--- config.mk ---
export PLATFORM = asap7
export DESIGN_NAME = mem_port_arbiter_flat
export DESIGN_NICKNAME = d
export VERILOG_FILES = /design/src/rtl/mem_port_arbiter_if.sv /design/src/rtl/mem_port_arbiter.sv /design/src/flat_wrapper.sv
export SDC_FILE = /design/constraint.sdc
export NUM_CORES = 1
export LEC_CHECK = 0
export BUFFER_PORTS_ARGS = -buffer_cell BUFx2_ASAP7_75t_R
export CORE_MARGIN = 1
export CORE_UTILIZATION = 50
export CORNER = WC
export CTS_BUF_LIST = BUFx8_ASAP7_75t_R
export DETAILED_ROUTE_END_ITERATION = 12
export PLACE_DENSITY = 0.78
export SYNTH_ARGS = -nofsm -noshare
export SYNTH_HDL_FRONTEND = slang
export SYNTH_SLANG_ARGS = --single-unit
--- constraint.sdc ---
# times in ps, capacitances in fF
create_clock -name clk -period 1713 [get_ports clk]
set_input_delay 513.9 -clock clk [delete_from_list [all_inputs] [get_ports clk]]
set_output_delay 513.9 -clock clk [all_outputs]
set_load 0.5 [all_outputs]
--- src/rtl/mem_port_arbiter_if.sv ---
// Requester handshakes and the single-port memory bus of mem_port_arbiter.
// slave = arbiter side; master = requesters plus memory (environment side).
interface mem_port_arbiter_if;
   logic        if_req_valid;
   logic [31:0] if_req_addr;
   logic        if_req_ready;
   logic        if_flush;
   logic        if_rsp_valid;
   logic [31:0] if_rsp_data;

   logic        d_req_valid;
   logic        d_req_we;
   logic [31:0] d_req_addr;
   logic [31:0] d_req_wdata;
   logic [3:0]  d_req_wstrb;
   logic        d_req_ready;
   logic        d_rsp_valid;
   logic [31:0] d_rsp_data;

   logic        mem_en;
   logic        mem_we;
   logic [31:0] mem_addr;
   logic [31:0] mem_wdata;
   logic [3:0]  mem_wstrb;
   logic [31:0] mem_rdata;

   logic        busy;
   logic        owner;

   modport slave (
      input  if_req_valid, if_req_addr, if_flush,
      input  d_req_valid, d_req_we, d_req_addr, d_req_wdata, d_req_wstrb,
      input  mem_rdata,
      output if_req_ready, if_rsp_valid, if_rsp_data,
      output d_req_ready, d_rsp_valid, d_rsp_data,
      output mem_en, mem_we, mem_addr, mem_wdata, mem_wstrb,
      output busy, owner
   );

   modport master (
      output if_req_valid, if_req_addr, if_flush,
      output d_req_valid, d_req_we, d_req_addr, d_req_wdata, d_req_wstrb,
      output mem_rdata,
      input  if_req_ready, if_rsp_valid, if_rsp_data,
      input  d_req_ready, d_rsp_valid, d_rsp_data,
      input  mem_en, mem_we, mem_addr, mem_wdata, mem_wstrb,
      input  busy, owner
   );
endinterface

--- src/rtl/mem_port_arbiter.sv ---
// Shares one single-port memory between instruction fetch and MEM-stage data,
// one transaction at a time, data-first with a fetch starvation guard.
module mem_port_arbiter #(
   parameter int unsigned MEM_LATENCY  = 1,
   parameter int unsigned STARVE_LIMIT = 4
) (
   input  logic              clk,
   input  logic              rst,
   mem_port_arbiter_if.slave bus
);
   typedef enum logic [1:0] {IDLE, ISSUE, WAIT, RESP} state_e;

   localparam logic [3:0] LAT  = 4'(MEM_LATENCY);
   localparam logic [3:0] SLIM = 4'(STARVE_LIMIT);

   state_e      state_q, state_d;
   logic [3:0]  wait_cnt_q, wait_cnt_d;
   logic [3:0]  starve_cnt_q, starve_cnt_d;
   logic        owner_q, owner_d;
   logic        we_q, we_d;
   logic        cancel_q, cancel_d;
   logic [31:0] addr_q, addr_d;
   logic [31:0] wdata_q, wdata_d;
   logic [3:0]  wstrb_q, wstrb_d;
   logic [31:0] if_rdata_q, if_rdata_d;
   logic [31:0] d_rdata_q, d_rdata_d;

   logic        idle, starve_hit, d_win, f_win;
   logic        if_ready, d_ready;
   logic        mem_en, mem_we, if_rsp_valid, d_rsp_valid;
   logic [3:0]  mem_wstrb;

   // Readys are held low while rst is asserted so nothing looks accepted in reset.
   assign idle       = (state_q == IDLE) && !rst;
   assign starve_hit = bus.if_req_valid && (starve_cnt_q == SLIM);
   assign d_win      = bus.d_req_valid && !starve_hit;
   assign f_win      = !d_win && bus.if_req_valid;
   assign if_ready   = idle && f_win && !bus.if_flush;
   assign d_ready    = idle && d_win;

   always_comb begin
      state_d      = state_q;
      wait_cnt_d   = wait_cnt_q;
      starve_cnt_d = starve_cnt_q;
      owner_d      = owner_q;
      we_d         = we_q;
      cancel_d     = cancel_q;
      addr_d       = addr_q;
      wdata_d      = wdata_q;
      wstrb_d      = wstrb_q;
      if_rdata_d   = if_rdata_q;
      d_rdata_d    = d_rdata_q;
      mem_en       = 1'b0;
      mem_we       = 1'b0;
      mem_wstrb    = 4'h0;
      if_rsp_valid = 1'b0;
      d_rsp_valid  = 1'b0;

      unique case (state_q)
         IDLE: begin
            if (d_ready) begin
               owner_d      = 1'b1;
               we_d         = bus.d_req_we;
               addr_d       = bus.d_req_addr;
               wdata_d      = bus.d_req_wdata;
               wstrb_d      = bus.d_req_wstrb;
               state_d      = ISSUE;
               starve_cnt_d = !bus.if_req_valid ? 4'h0 :
                              (starve_cnt_q == SLIM) ? starve_cnt_q : starve_cnt_q + 4'd1;
            end else if (if_ready) begin
               owner_d      = 1'b0;
               we_d         = 1'b0;
               addr_d       = bus.if_req_addr;
               wstrb_d      = 4'h0;
               state_d      = ISSUE;
               starve_cnt_d = 4'h0;
            end else if (!bus.if_req_valid) begin
               starve_cnt_d = 4'h0;
            end
         end
         ISSUE: begin
            mem_en    = 1'b1;
            mem_we    = we_q;
            mem_wstrb = wstrb_q;
            if (we_q) begin
               d_rdata_d = 32'h0;
               state_d   = RESP;
            end else begin
               wait_cnt_d = LAT;
               state_d    = WAIT;
            end
         end
         WAIT: begin
            wait_cnt_d = wait_cnt_q - 4'd1;
            // Only the final WAIT cycle carries valid read data.
            if (wait_cnt_q == 4'd1) begin
               if (owner_q) d_rdata_d  = bus.mem_rdata;
               else         if_rdata_d = bus.mem_rdata;
               state_d = RESP;
            end
         end
         RESP: begin
            if (owner_q) d_rsp_valid  = 1'b1;
            else         if_rsp_valid = !cancel_q && !bus.if_flush;
            state_d = IDLE;
         end
         default: state_d = IDLE;
      endcase

      if ((state_q != IDLE) && !owner_q && bus.if_flush) cancel_d = 1'b1;
      if (state_d == IDLE) cancel_d = 1'b0;
   end

   always_ff @(posedge clk or posedge rst) begin
      if (rst) begin
         state_q      <= IDLE;
         wait_cnt_q   <= 4'h0;
         starve_cnt_q <= 4'h0;
         owner_q      <= 1'b0;
         we_q         <= 1'b0;
         cancel_q     <= 1'b0;
         addr_q       <= 32'h0;
         wdata_q      <= 32'h0;
         wstrb_q      <= 4'h0;
         if_rdata_q   <= 32'h0;
         d_rdata_q    <= 32'h0;
      end else begin
         state_q      <= state_d;
         wait_cnt_q   <= wait_cnt_d;
         starve_cnt_q <= starve_cnt_d;
         owner_q      <= owner_d;
         we_q         <= we_d;
         cancel_q     <= cancel_d;
         addr_q       <= addr_d;
         wdata_q      <= wdata_d;
         wstrb_q      <= wstrb_d;
         if_rdata_q   <= if_rdata_d;
         d_rdata_q    <= d_rdata_d;
      end
   end

   assign bus.if_req_ready = if_ready;
   assign bus.d_req_ready  = d_ready;
   assign bus.if_rsp_valid = if_rsp_valid;
   assign bus.d_rsp_valid  = d_rsp_valid;
   assign bus.if_rsp_data  = if_rdata_q;
   assign bus.d_rsp_data   = d_rdata_q;
   assign bus.mem_en       = mem_en;
   assign bus.mem_we       = mem_we;
   assign bus.mem_wstrb    = mem_wstrb;
   assign bus.mem_addr     = addr_q;
   assign bus.mem_wdata    = wdata_q;
   assign bus.busy         = (state_q != IDLE);
   assign bus.owner        = owner_q;
endmodule

--- src/flat_wrapper.sv ---
// flat-port wrapper written by rule: the top's interface ports become plain ports
module mem_port_arbiter_flat 
#(
   parameter int unsigned MEM_LATENCY  = 1,
   parameter int unsigned STARVE_LIMIT = 4
)
  (clk, rst, bus_if_req_valid, bus_if_req_addr, bus_if_flush, bus_d_req_valid, bus_d_req_we, bus_d_req_addr, bus_d_req_wdata, bus_d_req_wstrb, bus_mem_rdata, bus_if_req_ready, bus_if_rsp_valid, bus_if_rsp_data, bus_d_req_ready, bus_d_rsp_valid, bus_d_rsp_data, bus_mem_en, bus_mem_we, bus_mem_addr, bus_mem_wdata, bus_mem_wstrb, bus_busy, bus_owner);
  mem_port_arbiter_if bus_i ();
  input  logic clk;
  input  logic rst;
  input wire logic [$bits(bus_i.if_req_valid)-1:0] bus_if_req_valid;
  input wire logic [$bits(bus_i.if_req_addr)-1:0] bus_if_req_addr;
  input wire logic [$bits(bus_i.if_flush)-1:0] bus_if_flush;
  input wire logic [$bits(bus_i.d_req_valid)-1:0] bus_d_req_valid;
  input wire logic [$bits(bus_i.d_req_we)-1:0] bus_d_req_we;
  input wire logic [$bits(bus_i.d_req_addr)-1:0] bus_d_req_addr;
  input wire logic [$bits(bus_i.d_req_wdata)-1:0] bus_d_req_wdata;
  input wire logic [$bits(bus_i.d_req_wstrb)-1:0] bus_d_req_wstrb;
  input wire logic [$bits(bus_i.mem_rdata)-1:0] bus_mem_rdata;
  output wire logic [$bits(bus_i.if_req_ready)-1:0] bus_if_req_ready;
  output wire logic [$bits(bus_i.if_rsp_valid)-1:0] bus_if_rsp_valid;
  output wire logic [$bits(bus_i.if_rsp_data)-1:0] bus_if_rsp_data;
  output wire logic [$bits(bus_i.d_req_ready)-1:0] bus_d_req_ready;
  output wire logic [$bits(bus_i.d_rsp_valid)-1:0] bus_d_rsp_valid;
  output wire logic [$bits(bus_i.d_rsp_data)-1:0] bus_d_rsp_data;
  output wire logic [$bits(bus_i.mem_en)-1:0] bus_mem_en;
  output wire logic [$bits(bus_i.mem_we)-1:0] bus_mem_we;
  output wire logic [$bits(bus_i.mem_addr)-1:0] bus_mem_addr;
  output wire logic [$bits(bus_i.mem_wdata)-1:0] bus_mem_wdata;
  output wire logic [$bits(bus_i.mem_wstrb)-1:0] bus_mem_wstrb;
  output wire logic [$bits(bus_i.busy)-1:0] bus_busy;
  output wire logic [$bits(bus_i.owner)-1:0] bus_owner;
  assign bus_i.if_req_valid = bus_if_req_valid;
  assign bus_i.if_req_addr = bus_if_req_addr;
  assign bus_i.if_flush = bus_if_flush;
  assign bus_i.d_req_valid = bus_d_req_valid;
  assign bus_i.d_req_we = bus_d_req_we;
  assign bus_i.d_req_addr = bus_d_req_addr;
  assign bus_i.d_req_wdata = bus_d_req_wdata;
  assign bus_i.d_req_wstrb = bus_d_req_wstrb;
  assign bus_i.mem_rdata = bus_mem_rdata;
  assign bus_if_req_ready = bus_i.if_req_ready;
  assign bus_if_rsp_valid = bus_i.if_rsp_valid;
  assign bus_if_rsp_data = bus_i.if_rsp_data;
  assign bus_d_req_ready = bus_i.d_req_ready;
  assign bus_d_rsp_valid = bus_i.d_rsp_valid;
  assign bus_d_rsp_data = bus_i.d_rsp_data;
  assign bus_mem_en = bus_i.mem_en;
  assign bus_mem_we = bus_i.mem_we;
  assign bus_mem_addr = bus_i.mem_addr;
  assign bus_mem_wdata = bus_i.mem_wdata;
  assign bus_mem_wstrb = bus_i.mem_wstrb;
  assign bus_busy = bus_i.busy;
  assign bus_owner = bus_i.owner;
  mem_port_arbiter #(.MEM_LATENCY(MEM_LATENCY), .STARVE_LIMIT(STARVE_LIMIT)) u_core (.clk(clk), .rst(rst), .bus(bus_i));
endmodule
==> flow_metrics.tcl, run 1 <==
set metrics [dict create \
    status "finished clean" \
    end_kind "primary output" \
    ctsHoldBuffers 0 \
    die_x_um 16.2 \
    via_count 7743 \
    p_comb_share_pct 42.0 \
    synth_top_area_cell "DFFASRHQNx1" \
    powerDensity_nw_per_um2 2860 \
    r2r_cells 6 \
    yosysSeqAreaShare_pct 54.8 \
    syn_to_final_growth_pct 30.0 \
    intPower_mw 0.252 \
    syn_area_per_cell_um2 0.153 \
    worstMarginPinSlew_ps 261 \
    synthesis.area_um2 100 \
    max_slew_margin_pct 18.4 \
    drt_wl_total_mm 2.34 \
    gp_congestion 0.572 \
    fin_area_um2 131 \
    ios 278 \
    hold_viol_final 0 \
    rows 52 \
    synth_cells 655 \
    tns_ps 0 \
    swShare_pct 32.0 \
    cts_root_buffer "BUFx8" \
    dieArea_um2 261 \
    async_flop_share_pct 100 \
    ir_drop_uv 795 \
    timing.hold.ws_ps 99.0 \
    p_clk_share_pct 17.4 \
    post_dp_cell_area_um2 126 \
    cts.sinks 145 \
    groute.usage.overall_pct 10.7 \
    gr-total-overflow 0 \
    dr.pass1.iters 5 \
    antenna_cells 0 \
    initial_core_util_pct 50.7 \
    synthTopCellsByArea "DFFASRHQNx1 55%, OA21x2 7.1%, INVx1 6.5%" \
    netlist.area_leader.share_pct 54.8 \
    post-route-period-util_pct 78.8 \
    filler_cell_count 1067 \
    cts_max_level 4 \
    cts_resized 0 \
    cts_setup_buffers 0 \
    synth-seq-cells 145 \
    cts_tree "done" \
    wl_per_cell_um 2.00 \
    grt_max_degree 88 \
    hpwl_mm 1.70 \
    min_period_ps 1350 \
    startpoint_type "input pin" \
    yosysWarningCount 1 \
    required_ps 1199 \
    drtIter0Drc 265 \
    grt_pass1_wl_mm 3.61 \
    arrival_ps 837 \
    power_frac_seq_pct 40.6 \
    die_height_um 16.2 \
    clkTransAtPathRegs_ps 25 \
    via_per_inst 6.62 \
    drive_above_1_share_pct 43.2 \
    timing_max_transition_violations_final 0 \
    critical_path_class "input pin to primary output" \
    cap_violations 0 \
    rsz0062_at_grt "no" \
    cts-buffers-inserted 17 \
    post-route-util_pct 66.0 \
    finClkSkew_ps 6.19 \
    worstSkewPairLatency_ps 90 \
    p_switching_mw 0.119 \
    core_area_um2 198 \
    drt.antenna.violating_nets 0 \
    max_clock_freq_mhz 741 \
    layout.nets 1191 \
    cp_max_fo 22 \
    hold_path_depth 2 \
    grt_pass1_vias 7266 \
    io_buffers 277 \
    remaining_drc_errors 0 \
    leakagePower_nw 1180 \
    yosysUniqueCellTypes 36 \
    finalSetupViolations 0 \
    holdCritPathClass "register to register" \
    clk_path_buf_depth 2 \
    yosys_most_used_dff "DFFASRHQNx1" \
]
[metal layers]
metal,vias up,wire length [µm],track usage [%]
M6,2,0,0
M7,-,0,0
M2,4118,817,24.9
M3,643,1010,18.9
M4,167,338,4.59
M1,2811,-,-
M5,2,165,4.98
[layout make-up]
cell class / count / area, µm² / area share (%)
Inverter: 151 / 6.72 / 5.15
Multi-Input combinational cell: 308 / 33.8 / 25.9
Clock buffer: 19 / 3.32 / 2.55
Tap cell: 104 / 3.03 / 2.32
Timing Repair Buffer: 285 / 20.9 / 16.0
Sequential cell: 145 / 55.0 / 42.1
Clock inverter: 13 / 1.47 / 1.13
Tie cell: 145 / 6.34 / 4.86
[flip-flops by register name, summed over array words and instances (netlist names), 2 cells and up]
name,count
u_core.bus.d_rsp_data,32
u_core.bus.if_rsp_data,32
u_core.bus.mem_addr,32
u_core.bus.mem_wdata,32
u_core.starve_cnt_q,4
u_core.state_q,2
u_core.wait_cnt_q,4
u_core.wstrb_q,4
[power groups by stage]
stage               combinational [mW]  sequential (mW)  clock [mW]
finish                           0.157            0.151      0.0650
global route                     0.165            0.154      0.0682
CTS                              0.158            0.152      0.0658
detailed placement               0.157            0.153           0
global placement                 0.155            0.152           0
floorplan                        0.113            0.149           0
[critical path: stages]
cell and delay (ps):
BUFx2 49, INVx1 47, OA31x2 87, NAND2x2 36, INVx3 51, BUFx2 48
[cell families after synthesis]
| family | share of synthesized area (%) |
|---|---|
| flops | 54.8 |
| other cells | 0.0436 |
| xor+xnor | 0.160 |
| compound gates | 20.6 |
| simple gates | 12.9 |
| buf+inv | 11.5 |
[path summary, 6_finish.rpt]
check	startpoint	endpoint	slack (ps)
min	u_core.bus.d_rsp_data[1]	u_core.bus.d_rsp_data[1]	99
min in group asynchronous	rst	u_core.bus.mem_wdata[28]	454
max reg2reg	u_core.state_q[1]	u_core.bus.mem_addr[21]	1076
min reg2reg	u_core.bus.d_rsp_data[1]	u_core.bus.d_rsp_data[1]	99
max in group asynchronous	rst	u_core.bus.if_rsp_data[14]	995
max	bus_if_req_valid	bus_d_req_ready	363
[layout by cell type (no fill, tap or decap), types with 2 or more instances in the layout]
| cell | n |
|---|---|
| INVx3 | 4 |
| INVx2 | 2 |
| BUFx5 | 2 |
| AO221x2 | 9 |
| BUFx8 | 19 |
| INVx6 | 6 |
| AO211x2 | 3 |
| NOR2x1 | 2 |
| AND5x1 | 4 |
| AND2x4 | 2 |
| AO22x2 | 30 |
| DFFASRHQNx1 | 145 |
| OAI21x1 | 7 |
| AO32x1 | 6 |
| AO22x1 | 2 |
| AND4x1 | 3 |
| OR4x1 | 4 |
| AND3x1 | 39 |
| INVx1 | 148 |
| AO221x1 | 23 |
| TIEHIx1 | 145 |
| OA211x2 | 7 |
| INVx5 | 2 |
| OR2x2 | 3 |
| BUFx2 | 283 |
| AND2x2 | 11 |
| AO21x1 | 3 |
| OA21x2 | 70 |
| OR3x1 | 34 |
| NAND2x1 | 39 |
[synth_stat cells (2+ instances only)]
master and n:
OR2x2 3, NAND2x1 39, OA21x2 70, AND4x1 3, BUFx12f 3, AND3x1 39, AO32x1 6, BUFx2 28
AND2x4 2, BUFx6f 7, AO221x1 23, OAI21x1 7, DFFASRHQNx1 145, NOR2x1 2, INVx2 2, BUFx3 12
AO211x2 3, OA211x2 7, OR3x1 34, INVx1 148, AO21x1 3, AND5x1 4, AO22x2 30, AO221x2 9
AO22x1 2, AND2x2 11, OR4x1 4
[per-stage QoR]
stage | total power [mW] | setup WS, ps | std cells
2_1_floorplan | 0.262 | 84.2 | 799
3_3_place_gp | 0.308 | 369 | 1138
3_5_place_dp | 0.310 | 362 | 1138
4_1_cts | 0.375 | 362 | 1170
5_1_grt | 0.387 | 346 | 1170
6_report | 0.373 | 363 | 1170
No activity file was read; power rests on OpenSTA's default activity.
==> run 2: changes to the inputs <==
clock period = 1360 ps   (was 1713 ps; I/O delays follow)
==> flow_metrics.tcl, run 2 (synthesized netlist as in run 1, its figures left out) <==
set metrics [dict create \
    gp_congestion 0.566 \
    initial_core_util_pct 50.7 \
    groute.usage.overall_pct 10.6 \
    grt_max_degree 82 \
    cts_max_level 4 \
    drtIter0Drc 269 \
    io_buffers 277 \
    status "finished clean" \
    cts_tree "done" \
    cts.sinks 145 \
    via_count 7691 \
    ios 278 \
    arrival_ps 736 \
    pre_cts_ws_ps 216 \
    worstSkewPairLatency_ps 90 \
    final_common_cell "BUFx2" \
    wl_per_cell_um 1.96 \
    r2r-start "u_core.state_q[1]" \
    drt-m2-wl_um 794 \
    end_kind "primary output" \
    required_ps 952 \
    drt.antenna.violating_nets 0 \
    layout.nets 1191 \
    endpoint "bus_d_req_ready" \
    cp-startpoint "bus_if_req_valid" \
    finClkSkew_ps 6.12 \
    cts_setup_buffers 0 \
    core_area_um2 198 \
    timing.rr.end "u_core.bus.mem_addr[13]" \
    fin_area_um2 130 \
    cts_resized 0 \
    max_slew_margin_pct 24.2 \
    worstMarginPinSlew_ps 243 \
    post_dp_cell_area_um2 126 \
    dieArea_um2 261 \
    post-route-util_pct 65.7 \
    rows 52 \
    antenna_cells 0 \
    holdCritPathClass "register to register" \
    hpwl_mm 1.69 \
    rsz0062_at_grt "no" \
    startpoint_type "input pin" \
    hold_viol_final 0 \
    layout_common_cells "283 x BUFx2, 149 x INVx1, 145 x DFFASRHQNx1, 145 x TIEHIx1, 70 x OA21x2" \
    finalSetupViolations 0 \
    worst_slack_ps 216 \
    powerDensity_nw_per_um2 3550 \
    remaining_drc_errors 0 \
    timing_max_transition_violations_final 0 \
    die_x_um 16.2 \
    die_height_um 16.2 \
    gr-total-overflow 0 \
    cts-buffers-inserted 17 \
    post-route-period-util_pct 84.1 \
    clkTransAtPathRegs_ps 26 \
    regToRegSetupSlack_ps 729 \
    grt_pass1_vias 7146 \
    dr.pass1.iters 4 \
    m3_wirelength_mm 1.01 \
    drt_wl_total_mm 2.29 \
    cp_max_fo 24 \
    r2r_cells 6 \
    cts_root_buffer "BUFx8" \
    via_per_inst 6.58 \
    grt_pass1_wl_mm 3.59 \
    clk_path_buf_depth 2 \
    leakagePower_nw 1170 \
    cap_violations 0 \
    min_period_ps 1144 \
    ctsHoldBuffers 0 \
    ir_drop_uv 1050 \
    syn_to_final_growth_pct 29.5 \
    total_power_mw 0.462 \
    drive_above_1_share_pct 43.0 \
    max_clock_freq_mhz 874 \
    critical_path_class "input pin to primary output" \
    tns_ps 0 \
    wl_m4_um 335 \
]
[run 2: through the flow]
| step | hold WS, ps | instances |
|---|---|---|
| 3_3_place_gp | 99.1 | 1138 |
| 2_1_floorplan | 98.5 | 799 |
| 3_5_place_dp | 99.8 | 1138 |
| 4_1_cts | 100 | 1168 |
| 6_report | 99.8 | 1168 |
| 5_1_grt | 101 | 1168 |
[run 2: area by class of cell]
| type | instances | area, µm² |
|---|---|---|
| repair buffers | 285 | 20.9 |
| multi-input cells | 308 | 33.8 |
| clock inverters | 13 | 1.31 |
| flip-flops and latches | 145 | 55.0 |
| well taps | 104 | 3.03 |
| fillers | 1078 | 67.9 |
| clock buffers | 17 | 2.97 |
| inverters | 151 | 6.72 |
| tie cells | 145 | 6.34 |
[run 2: critical path: stages]
cell,delay [ps]
BUFx2,49
INVx1,48
OA31x2,86
NAND2x2,35
INVx3,55
BUFx2,50
[run 2: worst min-delay path by stage]
stage                                    from                   endpoint  slack (ps)  depth (start not counted)
floorplan           u_core.bus.d_rsp_data[29]  u_core.bus.d_rsp_data[29]          98                          2
detailed placement  u_core.bus.d_rsp_data[27]  u_core.bus.d_rsp_data[27]         100                          2
global route         u_core.bus.d_rsp_data[5]   u_core.bus.d_rsp_data[5]         101                          2
finish              u_core.bus.d_rsp_data[11]  u_core.bus.d_rsp_data[11]         100                          2
CTS                  u_core.bus.d_rsp_data[5]   u_core.bus.d_rsp_data[5]         100                          2
global placement    u_core.bus.d_rsp_data[16]  u_core.bus.d_rsp_data[16]          99                          2
[run 2: where the power goes]
part / switching, mW / internal, mW / leakage, nW / total (mW)
sequential: 0.0244 / 0.166 / 347 / 0.190
combinational: 0.0852 / 0.111 / 751 / 0.197
clock: 0.0379 / 0.0367 / 73.6 / 0.0746
[run 2: metal layers]
| layer | part of all wire [%] | GRT usage [%] |
|---|---|---|
| M2 | 35 | 24.5 |
| M3 | 44 | 19.0 |
| M4 | 15 | 5.20 |
| M5 | 6.5 | 4.42 |
| M6 | 0 | 0 |
| M7 | 0 | 0 |
==> run 3: changes to the inputs <==
clock period = 1148 ps   (was 1360 ps; I/O delays follow)
==> flow_metrics.tcl, run 3 (synthesized netlist as in run 1, its figures left out) <==
set metrics [dict create \
    clk_path_buf_depth 2 \
    groute.usage.overall_pct 10.6 \
    die_x_um 16.2 \
    cts_max_level 4 \
    drt.antenna.violating_nets 0 \
    critical_path_class "input pin to primary output" \
    hold_viol_final 0 \
    fin_area_um2 130 \
    syn_to_final_growth_pct 29.6 \
    dp_cells 1139 \
    post-route-period-util_pct 87.9 \
    timing.hold.ws_ps 99.5 \
    hpwl_mm 1.70 \
    gr-total-overflow 0 \
    gp_congestion 0.555 \
    max_slew_margin_pct 19.0 \
    ctsHoldBuffers 0 \
    dieArea_um2 261 \
    clkTransAtPathRegs_ps 25 \
    max_stage_delay_ps 86 \
    drtIter0Drc 299 \
    rows 52 \
    path_buf_inv 4 \
    drt_wl_total_mm 2.28 \
    worst_slack_ps 139 \
    crit_path_cell_trace "BUFx2 > INVx1 > OA31x2 > NAND2x2 > INVx3 > BUFx2" \
    finClkSkew_ps 5.96 \
    hold_path_depth 2 \
    layout_common_cells "284 x BUFx2, 149 x INVx1, 145 x DFFASRHQNx1, 145 x TIEHIx1, 70 x OA21x2" \
    cts-buffers-inserted 17 \
    holdCritPathClass "register to register" \
    final_common_cell "BUFx2" \
    critical_path_depth 6 \
    via_per_inst 6.60 \
    r2r_cells 6 \
    tns_ps 0 \
    dr.pass1.iters 4 \
    cts_resized 0 \
    layout.cells.non_filler 1170 \
    ios 278 \
    drive_above_1_share_pct 43.1 \
    die_height_um 16.2 \
    wl_per_cell_um 1.95 \
    grt_pass1_wl_mm 3.60 \
    grt_max_degree 102 \
    post_dp_cell_area_um2 126 \
    io_buffers 277 \
    cts_tree "done" \
    rsz0062_at_grt "no" \
    leakagePower_nw 1180 \
    core_area_um2 198 \
    via_count 7718 \
    cts.sinks 145 \
    post-route-util_pct 65.7 \
    grt_pass1_vias 7277 \
    initial_core_util_pct 50.7 \
    worstSkewPairLatency_ps 89 \
    total_power_mw 0.549 \
    powerDensity_nw_per_um2 4220 \
    required_ps 804 \
    cp_max_fo 23 \
    cp_top_family "buffers and inverters" \
    arrival_ps 664 \
    crit_slowest_cell "OA31x2" \
    timing_max_transition_violations_final 0 \
    remaining_drc_errors 0 \
    worstMarginPinSlew_ps 259 \
    max_clock_freq_mhz 992 \
    end_kind "primary output" \
    status "finished clean" \
    cpMostUsedCell "BUFx2" \
    cts_root_buffer "BUFx8" \
    min_period_ps 1009 \
    cts_setup_buffers 0 \
    antenna_cells 0 \
    startpoint_type "input pin" \
    layout.nets 1192 \
    finalSetupViolations 0 \
    cap_violations 0 \
    pre_cts_ws_ps 135 \
    ir_drop_uv 1250 \
]
run 3: cell types whose count changed in the layout (fill, tap and decap cells not counted), sizes merged:
cell,previous run,this run
BUF,302,304
CKINVDC,1,0
INV,163,164
run 3: worst paths after layout:
kind	startpoint	end	slack, ps
worst max-delay path	bus_if_req_valid	bus_d_req_ready	139
worst min-delay path	u_core.bus.d_rsp_data[6]	u_core.bus.d_rsp_data[6]	100
worst max register to register	u_core.state_q[1]	u_core.bus.if_rsp_data[29]	545
worst min register to register	u_core.bus.d_rsp_data[6]	u_core.bus.d_rsp_data[6]	100
max in group asynchronous	rst	u_core.bus.d_rsp_data[7]	658
min in group asynchronous	rst	u_core.bus.mem_addr[4]	286
run 3: cell type report:
class	instances	area (µm²)
Inverter	151	6.72
Fill cell	1100	67.9
Tie cell	145	6.34
Multi-Input combinational cell	308	33.8
Timing Repair Buffer	286	20.9
Clock inverter	13	1.09
Tap cell	104	3.03
Clock buffer	18	3.15
Sequential cell	145	55.0
run 3: power breakdown:
group	internal (mW)	switching [mW]
Combinational	0.131	0.103
Sequential	0.196	0.0268
Clock	0.0457	0.0446
run 3: routing by layer:
layer,routed length [µm],part of all wire [%],global-route usage [%],vias to the layer above
M1,-,-,-,2812
M2,796,35,24.1,4102
M3,1000,44,19.2,644
M4,325,14,5.02,152
M5,156,6.8,4.56,4
M6,0,0,0,4
M7,0,0,0,-
run 3: worst reg2reg max path: cells and delay by family (launching register included):
kind,cells,stage delay [ps]
AO/OA/AOI/OAI,1,39
buffers and inverters,2,199
AND/OR/NAND/NOR,3,250
flip-flops,1,85
